--- src/rtl/vga_pkg.sv ---
`default_nettype none
// ============================================================================
// vga_pkg : default 640x480 raster timing, colour layout and palette defaults
// Revision: 1.0
// ============================================================================
package vga_pkg;

    localparam int DEF_H_ACTIVE = 640;
    localparam int DEF_H_FP     = 16;
    localparam int DEF_H_SYNC   = 96;
    localparam int DEF_H_BP     = 48;
    localparam int DEF_V_ACTIVE = 480;
    localparam int DEF_V_FP     = 10;
    localparam int DEF_V_SYNC   = 2;
    localparam int DEF_V_BP     = 33;

    localparam int R_LSB = 0;
    localparam int G_LSB = 4;
    localparam int B_LSB = 8;

    localparam logic [11:0] PAL_RESET_ENTRY0 = 12'h000;
    localparam logic [11:0] PAL_RESET_OTHERS = 12'hFFF;

    typedef logic [11:0] color_t;

    typedef struct packed {
        logic active;
        logic hsync;
        logic vsync;
        logic frame;
        logic line;
    } raster_flags_t;

    function automatic color_t pal_reset_value(input int idx);
        return (idx == 0) ? PAL_RESET_ENTRY0 : PAL_RESET_OTHERS;
    endfunction

endpackage
`default_nettype wire

--- src/rtl/vga_timing_gen.sv ---
`default_nettype none
// ============================================================================
// vga_timing_gen : h/v raster counters plus raw active/sync/pulse flags
// Revision: 1.0
// ============================================================================
module vga_timing_gen
    import vga_pkg::*;
#(
    parameter int H_ACTIVE        = DEF_H_ACTIVE,
    parameter int H_FP            = DEF_H_FP,
    parameter int H_SYNC          = DEF_H_SYNC,
    parameter int H_BP            = DEF_H_BP,
    parameter int V_ACTIVE        = DEF_V_ACTIVE,
    parameter int V_FP            = DEF_V_FP,
    parameter int V_SYNC          = DEF_V_SYNC,
    parameter int V_BP            = DEF_V_BP,
    parameter int SYNC_ACTIVE_LOW = 1,
    localparam int H_TOTAL        = H_ACTIVE + H_FP + H_SYNC + H_BP,
    localparam int V_TOTAL        = V_ACTIVE + V_FP + V_SYNC + V_BP,
    localparam int HW             = $clog2(H_TOTAL),
    localparam int VW             = $clog2(V_TOTAL)
) (
    input  logic          clk,
    input  logic          resetn,
    output logic [HW-1:0] h_count,
    output logic [VW-1:0] v_count,
    output raster_flags_t flags
);

    localparam logic SYNC_ON = (SYNC_ACTIVE_LOW != 0) ? 1'b0 : 1'b1;

    logic [HW-1:0] h_q, h_d;
    logic [VW-1:0] v_q, v_d;
    logic [31:0]   h32, v32;

    assign h32 = 32'(h_q);
    assign v32 = 32'(v_q);

    always_comb begin
        h_d = h_q + 1'b1;
        v_d = v_q;
        if (h32 == H_TOTAL - 1) begin
            h_d = '0;
            v_d = (v32 == V_TOTAL - 1) ? '0 : v_q + 1'b1;
        end
    end

    always_ff @(posedge clk or negedge resetn) begin
        if (!resetn) begin
            h_q <= '0;
            v_q <= '0;
        end else begin
            h_q <= h_d;
            v_q <= v_d;
        end
    end

    always_comb begin
        flags.active = (h32 < H_ACTIVE) && (v32 < V_ACTIVE);
        flags.hsync  = ((h32 >= H_ACTIVE + H_FP) && (h32 < H_ACTIVE + H_FP + H_SYNC))
                       ? SYNC_ON : ~SYNC_ON;
        flags.vsync  = ((v32 >= V_ACTIVE + V_FP) && (v32 < V_ACTIVE + V_FP + V_SYNC))
                       ? SYNC_ON : ~SYNC_ON;
        flags.frame  = (h32 == 0) && (v32 == 0);
        flags.line   = (h32 == 0);
    end

    assign h_count = h_q;
    assign v_count = v_q;

endmodule
`default_nettype wire

--- src/rtl/vga_scaled_renderer.sv ---
`default_nettype none
// ============================================================================
// vga_scaled_renderer : scaled framebuffer fetch, double-buffered palette, VGA out
// Revision: 1.0
// ============================================================================
module vga_scaled_renderer
    import vga_pkg::*;
#(
    parameter int H_ACTIVE        = DEF_H_ACTIVE,
    parameter int H_FP            = DEF_H_FP,
    parameter int H_SYNC          = DEF_H_SYNC,
    parameter int H_BP            = DEF_H_BP,
    parameter int V_ACTIVE        = DEF_V_ACTIVE,
    parameter int V_FP            = DEF_V_FP,
    parameter int V_SYNC          = DEF_V_SYNC,
    parameter int V_BP            = DEF_V_BP,
    parameter int SCALE           = 2,
    parameter int PIXEL_BITS      = 2,
    parameter int RD_LATENCY      = 1,
    parameter int SYNC_ACTIVE_LOW = 1,
    localparam int FB_W           = H_ACTIVE / SCALE,
    localparam int FB_H           = V_ACTIVE / SCALE,
    localparam int AW             = $clog2(FB_W * FB_H),
    localparam int L              = RD_LATENCY + 2
) (
    input  logic                  clk,
    input  logic                  resetn,
    input  logic [PIXEL_BITS-1:0] pixel_data,
    input  logic                  palette_we,
    input  logic [PIXEL_BITS-1:0] palette_waddr,
    input  logic [11:0]           palette_wdata,
    output logic                  fb_rd_en,
    output logic [AW-1:0]         fb_addr,
    output logic [3:0]            red,
    output logic [3:0]            green,
    output logic [3:0]            blue,
    output logic                  hsync,
    output logic                  vsync,
    output logic                  data_enable,
    output logic                  frame_pulse,
    output logic                  line_pulse
);

    localparam int H_TOTAL = H_ACTIVE + H_FP + H_SYNC + H_BP;
    localparam int V_TOTAL = V_ACTIVE + V_FP + V_SYNC + V_BP;
    localparam int HW      = $clog2(H_TOTAL);
    localparam int VW      = $clog2(V_TOTAL);
    localparam int PAL_N   = 2 ** PIXEL_BITS;
    localparam int SW      = (SCALE > 1) ? $clog2(SCALE) : 1;

    localparam logic SYNC_IDLE = (SYNC_ACTIVE_LOW != 0) ? 1'b1 : 1'b0;
    localparam raster_flags_t FLAGS_IDLE = '{active: 1'b0, hsync: SYNC_IDLE,
                                             vsync: SYNC_IDLE, frame: 1'b0, line: 1'b0};

    if (SCALE < 1) begin : g_bad_scale_min
        $error("SCALE must be at least 1");
    end else if (((H_ACTIVE % SCALE) != 0) || ((V_ACTIVE % SCALE) != 0)) begin : g_bad_scale_div
        $error("SCALE must divide H_ACTIVE and V_ACTIVE");
    end
    if (V_FP + V_SYNC + V_BP < 2) begin : g_bad_vblank
        $error("vertical blanking must be at least two lines");
    end
    if (RD_LATENCY < 1) begin : g_bad_latency
        $error("RD_LATENCY must be at least 1");
    end

    logic [HW-1:0] h_count;
    logic [VW-1:0] v_count;
    raster_flags_t raw_flags;
    logic [31:0]   h32, v32;

    vga_timing_gen #(
        .H_ACTIVE        (H_ACTIVE),
        .H_FP            (H_FP),
        .H_SYNC          (H_SYNC),
        .H_BP            (H_BP),
        .V_ACTIVE        (V_ACTIVE),
        .V_FP            (V_FP),
        .V_SYNC          (V_SYNC),
        .V_BP            (V_BP),
        .SYNC_ACTIVE_LOW (SYNC_ACTIVE_LOW)
    ) u_timing (
        .clk     (clk),
        .resetn  (resetn),
        .h_count (h_count),
        .v_count (v_count),
        .flags   (raw_flags)
    );

    assign h32 = 32'(h_count);
    assign v32 = 32'(v_count);

    logic [SW-1:0] sx_sub_q, sx_sub_d;
    logic [SW-1:0] sy_sub_q, sy_sub_d;
    logic [AW-1:0] fb_x_q, fb_x_d;
    logic [AW-1:0] row_base_q, row_base_d;
    logic          fb_rd_en_q, fb_rd_en_d;
    logic [AW-1:0] fb_addr_q, fb_addr_d;
    color_t        rgb_q, rgb_d;
    raster_flags_t flags_q [L];
    raster_flags_t flags_d [L];
    color_t        pal_shadow_q [PAL_N];
    color_t        pal_shadow_d [PAL_N];
    color_t        pal_active_q [PAL_N];
    color_t        pal_active_d [PAL_N];

    logic h_last, v_last, v_in_active, copy_now;

    assign h_last      = (h32 == H_TOTAL - 1);
    assign v_last      = (v32 == V_TOTAL - 1);
    assign v_in_active = (v32 < V_ACTIVE);
    // One line past the last active row the output pipeline is guaranteed empty
    assign copy_now    = (h32 == 0) && (v32 == V_ACTIVE + 1);

    // Replication sub-counters track the current (h,v) so the address needs no divide
    always_comb begin
        sx_sub_d   = sx_sub_q;
        fb_x_d     = fb_x_q;
        sy_sub_d   = sy_sub_q;
        row_base_d = row_base_q;
        if (h_last) begin
            sx_sub_d = '0;
            fb_x_d   = '0;
            if (v_last) begin
                sy_sub_d   = '0;
                row_base_d = '0;
            end else if (v_in_active) begin
                if (sy_sub_q == SW'(SCALE - 1)) begin
                    sy_sub_d   = '0;
                    row_base_d = row_base_q + AW'(FB_W);
                end else begin
                    sy_sub_d = sy_sub_q + 1'b1;
                end
            end
        end else if (sx_sub_q == SW'(SCALE - 1)) begin
            sx_sub_d = '0;
            fb_x_d   = fb_x_q + 1'b1;
        end else begin
            sx_sub_d = sx_sub_q + 1'b1;
        end
    end

    always_comb begin
        fb_rd_en_d = raw_flags.active;
        fb_addr_d  = raw_flags.active ? (row_base_q + fb_x_q) : fb_addr_q;
    end

    always_comb begin
        flags_d[0] = raw_flags;
        for (int i = 1; i < L; i++) begin
            flags_d[i] = flags_q[i-1];
        end
    end

    // Copy reads the pre-write shadow, so a write on the copy cycle waits a frame
    always_comb begin
        pal_shadow_d = pal_shadow_q;
        pal_active_d = pal_active_q;
        if (copy_now) begin
            pal_active_d = pal_shadow_q;
        end
        if (palette_we) begin
            pal_shadow_d[palette_waddr] = palette_wdata;
        end
    end

    always_comb begin
        rgb_d = '0;
        if (flags_q[L-2].active) begin
            rgb_d = pal_active_q[pixel_data];
        end
    end

    always_ff @(posedge clk or negedge resetn) begin
        if (!resetn) begin
            sx_sub_q   <= '0;
            sy_sub_q   <= '0;
            fb_x_q     <= '0;
            row_base_q <= '0;
            fb_rd_en_q <= 1'b0;
            fb_addr_q  <= '0;
            rgb_q      <= '0;
            for (int i = 0; i < L; i++) begin
                flags_q[i] <= FLAGS_IDLE;
            end
            for (int i = 0; i < PAL_N; i++) begin
                pal_shadow_q[i] <= pal_reset_value(i);
                pal_active_q[i] <= pal_reset_value(i);
            end
        end else begin
            sx_sub_q     <= sx_sub_d;
            sy_sub_q     <= sy_sub_d;
            fb_x_q       <= fb_x_d;
            row_base_q   <= row_base_d;
            fb_rd_en_q   <= fb_rd_en_d;
            fb_addr_q    <= fb_addr_d;
            rgb_q        <= rgb_d;
            flags_q      <= flags_d;
            pal_shadow_q <= pal_shadow_d;
            pal_active_q <= pal_active_d;
        end
    end

    assign fb_rd_en    = fb_rd_en_q;
    assign fb_addr     = fb_addr_q;
    assign red         = rgb_q[R_LSB +: 4];
    assign green       = rgb_q[G_LSB +: 4];
    assign blue        = rgb_q[B_LSB +: 4];
    assign hsync       = flags_q[L-1].hsync;
    assign vsync       = flags_q[L-1].vsync;
    assign data_enable = flags_q[L-1].active;
    assign frame_pulse = flags_q[L-1].frame;
    assign line_pulse  = flags_q[L-1].line;

endmodule
`default_nettype wire

--- config.mk ---
export PLATFORM = asap7
export DESIGN_NAME = vga_scaled_renderer
export DESIGN_NICKNAME = d
export VERILOG_FILES = /design/src/rtl/vga_pkg.sv /design/src/rtl/vga_timing_gen.sv /design/src/rtl/vga_scaled_renderer.sv
export SDC_FILE = /design/constraint.sdc
export NUM_CORES = 1
export LEC_CHECK = 0
export BUFFER_PORTS_ARGS = -buffer_cell BUFx2_ASAP7_75t_R
export CORE_MARGIN = 3
export CORE_UTILIZATION = 35
export CORNER = TC
export CTS_BUF_LIST = BUFx4_ASAP7_75t_R BUFx8_ASAP7_75t_R
export DETAILED_ROUTE_END_ITERATION = 16
export GPL_ROUTABILITY_DRIVEN = 0
export GPL_TIMING_DRIVEN = 0
export SYNTH_ARGS = -nofsm -noshare
export SYNTH_HDL_FRONTEND = slang
export SYNTH_HIERARCHICAL = 1
export SYNTH_MINIMUM_KEEP_SIZE = 0
export SYNTH_SLANG_ARGS = --single-unit
--- constraint.sdc ---
# times in ps, capacitances in fF
create_clock -name clk -period 820 [get_ports clk]
set_clock_uncertainty 20 [all_clocks]
set_input_delay 164 -clock clk [delete_from_list [all_inputs] [get_ports clk]]
set_output_delay 164 -clock clk [all_outputs]
set_load 0.5 [all_outputs]
==> results of run 1 <==
[cell type report]
class	instances	area [um^2]	share of cell area, %
Tap cell	142	4.141	2.612
Timing Repair Buffer	54	4.739	2.989
Buffer	49	3.732	2.354
Multi-Input combinational cell	538	54.73	34.52
Tie cell	190	8.311	5.242
Clock inverter	14	3.178	2.005
Sequential cell	190	72.03	45.43
Clock buffer	18	3.003	1.894
Inverter	107	4.680	2.952
[worst min-delay path by stage]
stage | from | to | slack [ps]
3_5_place_dp | flags_d[0] | line_pulse | 27
4_1_cts | flags_d[6] | flags_d[1] | 23
2_1_floorplan | flags_d[5] | flags_d[0] | 27
3_3_place_gp | flags_d[1] | frame_pulse | 28
6_report | flags_d[6] | flags_d[1] | 22
5_1_grt | flags_d[6] | flags_d[1] | 24
[report_power, final]
group	internal, mW	switching (mW)
registers	0.193	0.0110
clock network	0.0835	0.115
logic	0.0200	0.0256
total	0.297	0.151
[routing by layer]
metal / vias to the layer above / part of all wire, %
M6: 0 / 0
M2: 4798 / 40
M3: 331 / 49
M4: 80 / 6.0
M7: - / 0
M5: 2 / 4.5
M1: 3238 / -
[registers in the layout, indices dropped and copies added, names as in the netlist, 10 cells and up]
signal	flops
pal_active_q	48
flags_d	10
u_timing/v_count	10
fb_addr	17
pal_shadow_q	48
rgb_q	12
u_timing/h_count	10
row_base_q	11
fb_x_q	17
[critical path, stage by stage (launching register included)]
cell and delay (ps):
DFFASRHQNx1 57, BUFx2 33, INVx1 21, OR4x1 36, OR5x1 47, BUFx3 25
AO21x1 25, BUFx6f 22, OR5x1 59, XOR2x2 41, AND2x4 18
[placed cells by master, fill, tap and decap left out, types with 2 or more instances in the layout]
cell type,Yosys,final
DFFASRHQNx1,190,190
TIEHIx1,2,190
INVx1,107,107
BUFx2,46,97
NAND2x1,74,74
AO21x1,63,63
NOR2x1,57,57
OA21x2,53,53
AND2x2,46,46
AOI21x1,32,32
OA211x2,31,31
OR3x1,28,28
AND3x1,27,27
OR4x1,20,20
XOR2x2,20,20
XNOR2x2,18,18
OR2x2,16,16
BUFx8,0,16
OR5x1,13,13
OAI21x1,12,12
AND4x1,9,9
MAJx2,6,6
CKINVDCx6p67,0,5
NOR3x1,3,3
BUFx6f,2,3
OA22x2,2,2
BUFx4,0,2
INVx6,0,2
INVx8,0,2
BUFx24,0,2
XNOR2x1,2,2
[stage by stage]
stage / std cells / setup WS [ps]
finish: 1302 / 396.2
global route: 1302 / 384.3
CTS: 1302 / 397.3
detailed placement: 1270 / 403.3
global placement: 1268 / 54.71
floorplan: 1074 / 421.3
[logic make-up after synthesis]
kind of cell / after synthesis / synth area share [%]
AOI/OAI and AO/OA: 196 / 15.11
and+or+nand+nor: 296 / 20.01
buffers and inverters: 156 / 6.220
DFF: 190 / 53.25
xor gates and xnor gates: 40 / 4.764
other: 2 / 0.06468
adders and majority gates: 6 / 0.5821
==> flow_summary.yaml, run 1 <==
global_route:
  grt_pass1_wl_um: 4109
  grt_pass1_vias: 7723
  grt_use_m3_pct: 9.548
  top_usage_layer: "M2"
  grt_max_degree: 70
  grt_usage_pct: 4.775
  grt_use_m2_pct: 10.54
  overflow: 0
  m4_usage_pct: 1.370
job:
  maxCapViolations: 0
yosys:
  ys_top_cells_by_count: "190 x DFFASRHQNx1, 107 x INVx1, 74 x NAND2x1"
  syn_area_um2: 135.3
  synth.area.top_cells: "DFFASRHQNx1 53%, NAND2x1 4.8%, AO21x1 4.1%"
  synth_cell_types: 32
  yosysMostFrequentCell: "DFFASRHQNx1"
  yosysSeqAreaShare_pct: 53.25
  synth_flop_cell: "DFFASRHQNx1"
  netlist_instances: 886
  synth-warning-count: 33
  synth-seq-cells: 190
  postSynth.asyncResetShare_pct: 100.0
  synth_area_per_cell_um2: 0.1527
  yosysTopAreaCellShare_pct: 53.25
  synth_top_cell_by_area: "DFFASRHQNx1"
drt:
  drt_iter0_drc: 214
  routed_wl_um: 2569
  dr.pass1.iters: 4
  route.m4.wl_um: 153
  dr_wl_m3_um: 1270
  ant_nets: 0
  drc: 0
  m2Wirelength_um: 1030
  wire_per_inst_um: 1.973
  routed_via_density: 6.489
  routed-via-count: 8449
clocking:
  cts-resized-gates: 0
  clk_pin_slew_ps: 21
  postCtsSetupRepairBufs: 0
  cts_buffer_depth: 2
  cts-root-buf: "BUFx4"
  numCtsBuffers: 17
  hold_buffers: 0
  cts_sinks: 190
  worstSkewPairLatency_ps: 84
  cts_tree: "built"
  cts_max_level: 4
timing:
  fin_setup_tns_ps: 0
  max_slew.worst_pin.slew_ps: 165.1
  timing.hold.ws_ps: 22.00
  hold_violations: 0
  setup_viol: 0
  min_period_ps: 423.8
  rsz0062_at_grt: "no"
  clock.fmax_mhz: 2360
  period_share_pct: 51.68
  maxSlewViolCount: 0
  max_slew_margin_pct: 48.40
floorplan:
  core_area_um2: 375.8
  start_util_pct: 36.00
  io_pins: 54
  die_x_um: 25.66
  rows: 71
  fp.dieH_um: 25.66
  die_area_um2: 658.3
layout:
  nFillCells: 1846
  final_cell_area_um2: 158.5
  final_nets: 1166
  post-route-util_pct: 42.19
  drive_gt1_share_pct: 28.45
  diodes: 0
  syn_to_final_growth_pct: 17.21
pwr:
  ir_drop_uv: 1234
  finalPower_mw: 0.4483
  p_leak_nw: 117.6
  p_per_area_nw_per_um2: 2827
critical_path:
  reg2regPathDepth: 10
  worstPathArrival_ps: 469
  cp-endpoint: "row_base_q[15]"
  crit_path_start_kind: "flip-flop"
  reg2reg_slack_ps: 396
  reg2reg_from: "u_timing/v_count[1]"
  crit_type: "flip-flop to flip-flop"
  cp-end-kind: "flip-flop"
  r2r_end: "row_base_q[15]"
  required_ps: 865
  cp_max_fo: 10
  critPathLaunch: "u_timing/v_count[1]"
placement:
  port_buffers: 52
  place_area_um2: 152.4
  place_hpwl_um: 1943
status:
  status: "completed"
min_path:
  whs_path_depth: 1
  hold_class: "flip-flop to flip-flop"
(Power assumes the default switching activity.)
==> run 2: changes to the inputs <==
- ABC_AREA: default -> 1
- clock period: 820 -> 410 ps (I/O delays scaled with it)
==> flow_summary.yaml, run 2 <==
timing:
  setup_viol: 0
  period_share_pct: 85.80
  max_slew_margin_pct: 47.39
  max_slew.worst_pin.slew_ps: 168.3
  min_period_ps: 351.8
  rsz0062_at_grt: "no"
  clock.fmax_mhz: 2843
  maxSlewViolCount: 0
  hold_violations: 0
pwr:
  p_per_area_nw_per_um2: 5268
  ir_drop_uv: 1930
  p_leak_nw: 130.8
floorplan:
  io_pins: 54
  die_x_um: 26.58
  start_util_pct: 35.66
  fp.dieH_um: 26.58
  die_area_um2: 706.3
  rows: 75
  core_area_um2: 415.5
critical_path:
  critPathLaunch: "u_timing/v_count[5]"
  r2r_end: "fb_addr[3]"
  crit_type: "flip-flop to flip-flop"
  required_ps: 455
  reg2reg_from: "u_timing/v_count[5]"
  reg2regPathDepth: 8
  worstPathArrival_ps: 397
  reg2reg_slack_ps: 58
  crit_path_start_kind: "flip-flop"
  cp-endpoint: "fb_addr[3]"
  cp-end-kind: "flip-flop"
  cp_max_fo: 10
min_path:
  hold_class: "primary input to flip-flop"
drt:
  routed_wl_um: 2863
  dr.pass1.iters: 2
  drt_iter0_drc: 201
  drc: 0
  wire_per_inst_um: 1.981
  routed_via_density: 6.493
  ant_nets: 0
  routed-via-count: 9383
layout:
  syn_to_final_growth_pct: 16.62
  stdcell_count: 1445
  final_nets: 1301
  drive_gt1_share_pct: 22.24
  mostFrequentLayoutCells: "190 x DFFASRHQNx1, 190 x TIEHIx1, 144 x AO21x1"
  final_cell_area_um2: 172.8
  reg.largest.list: "pal_active_q (48), pal_shadow_q (48)"
  diodes: 0
  nFillCells: 2038
global_route:
  overflow: 0
  grt_pass1_vias: 8623
  m4_usage_pct: 1.473
  grt_max_degree: 71
  grt_usage_pct: 5.014
  top_usage_layer: "M2"
  grt_use_m2_pct: 11.06
  grt_pass1_wl_um: 4573
  grt_use_m3_pct: 10.57
placement:
  dp.cells: 1401
  place_hpwl_um: 2222
  place_area_um2: 165.6
  port_buffers: 53
yosys:
  synth_top_cell_by_area: "DFFASRHQNx1"
  synth_flop_cell: "DFFASRHQNx1"
  synth.area.top_cells: "DFFASRHQNx1 49%, AO21x1 8.5%, OAI21x1 7.1%"
  yosysTopAreaCellShare_pct: 48.60
  syn_area_um2: 148.2
  synth-seq-cells: 190
  postSynth.asyncResetShare_pct: 100.0
  netlist_instances: 1008
  yosysMostFrequentCell: "DFFASRHQNx1"
  ys_top_cells_by_count: "190 x DFFASRHQNx1, 144 x AO21x1, 115 x INVx1"
  yosysSeqAreaShare_pct: 48.60
  synth_area_per_cell_um2: 0.1470
  synth-warning-count: 33
  synth_cell_types: 40
status:
  status: "completed"
clocking:
  hold_buffers: 7
  cts_tree: "built"
  cts_max_level: 4
  postCtsSetupRepairBufs: 0
  worstSkewPairLatency_ps: 86
  cts-resized-gates: 0
  cts-root-buf: "BUFx4"
  clk_pin_slew_ps: 23
  cts_sinks: 190
  cts_buffer_depth: 2
  numCtsBuffers: 17
job:
  maxCapViolations: 0
## run 2: changes by cell type after synthesis, sizes merged, moves of 10 or more
cell,previous run,this run
AND2,47,18
NOR2,57,102
OR4,20,10
INV,107,128
OR2,16,3
NAND2,74,97
NAND3,1,11
XNOR2,20,10
OA211,31,0
OAI21,12,90
OR3,28,17
OA21,53,36
OR5,13,0
AO21,63,149
## run 2: how the worst min path moves through the flow
| stage | start | end | slack, ps | cells past startpoint |
|---|---|---|---|---|
| after CTS | resetn | fb_x_q[9] | 1 | 2 |
| after global routing | palette_wdata[7] | pal_shadow_q[19] | 0.2 | 2 |
| after floorplan | flags_d[5] | flags_d[0] | 27 | 1 |
| after detailed placement | flags_d[8] | flags_d[3] | 27 | 1 |
| after global placement | flags_d[3] | hsync | 27 | 1 |
| final | palette_wdata[7] | pal_shadow_q[19] | 6 | 2 |
## run 2: metal layers
layer	up-vias	wire length [um]
M1	3596	-
M2	5386	1124
M3	348	1494
M4	53	175
M5	0	69
M6	0	0
M7	-	0
## run 2: layout make-up
type / instances / area, um^2 / area share, %
Clock inverter: 14 / 3.339 / 1.932
Timing Repair Buffer: 67 / 5.686 / 3.290
Tap cell: 150 / 4.374 / 2.531
Sequential cell: 190 / 72.03 / 41.68
Tie cell: 190 / 8.311 / 4.809
Multi-Input combinational cell: 634 / 65.58 / 37.95
Clock buffer: 18 / 3.003 / 1.738
Buffer: 54 / 4.666 / 2.700
Inverter: 128 / 5.832 / 3.375
## run 2: metrics by stage
step / hold slack (ps) / setup WS [ps] / util, % / power, mW / setup TNS [ps]
after global placement: 27.40 / -289.8 / 39.62 / 0.5163 / -30481
after detailed placement: 26.91 / 60.75 / 39.85 / 0.5187 / 0
after floorplan: 26.63 / 96.34 / - / 0.4879 / 0
after CTS: 1.214 / 52.37 / 41.50 / 0.9197 / 0
after global routing: 0.1571 / 38.70 / 41.59 / 0.9462 / 0
final: 6.123 / 58.22 / 41.59 / 0.9105 / 0
## run 2: cells by family (layout without fill, tap and decap cells)
logic type      after synthesis  after routing  synth area share [%]
xor+xnor                     37             37                 4.054
flops                       190            190                 48.60
other cells                   2            190               0.05903
compound gates              308            308                 21.09
buf+inv                     182            281                 7.084
simple gates                288            288                 19.02
fa+ha+maj                     1              1               0.08855
## run 2: where the power goes
group	switching, mW	internal, mW
sequential	0.0223	0.391
clock	0.234	0.167
combinational	0.0521	0.0436
total	0.308	0.602
## run 2: worst max-delay path, stage by stage, from the launching register on
cell	delay (ps)
DFFASRHQNx1	77
INVx1	34
NAND3x1	35
AND4x1	42
BUFx2	33
INVx1	14
BUFx2	39
NOR2x1	16
AO21x1	18
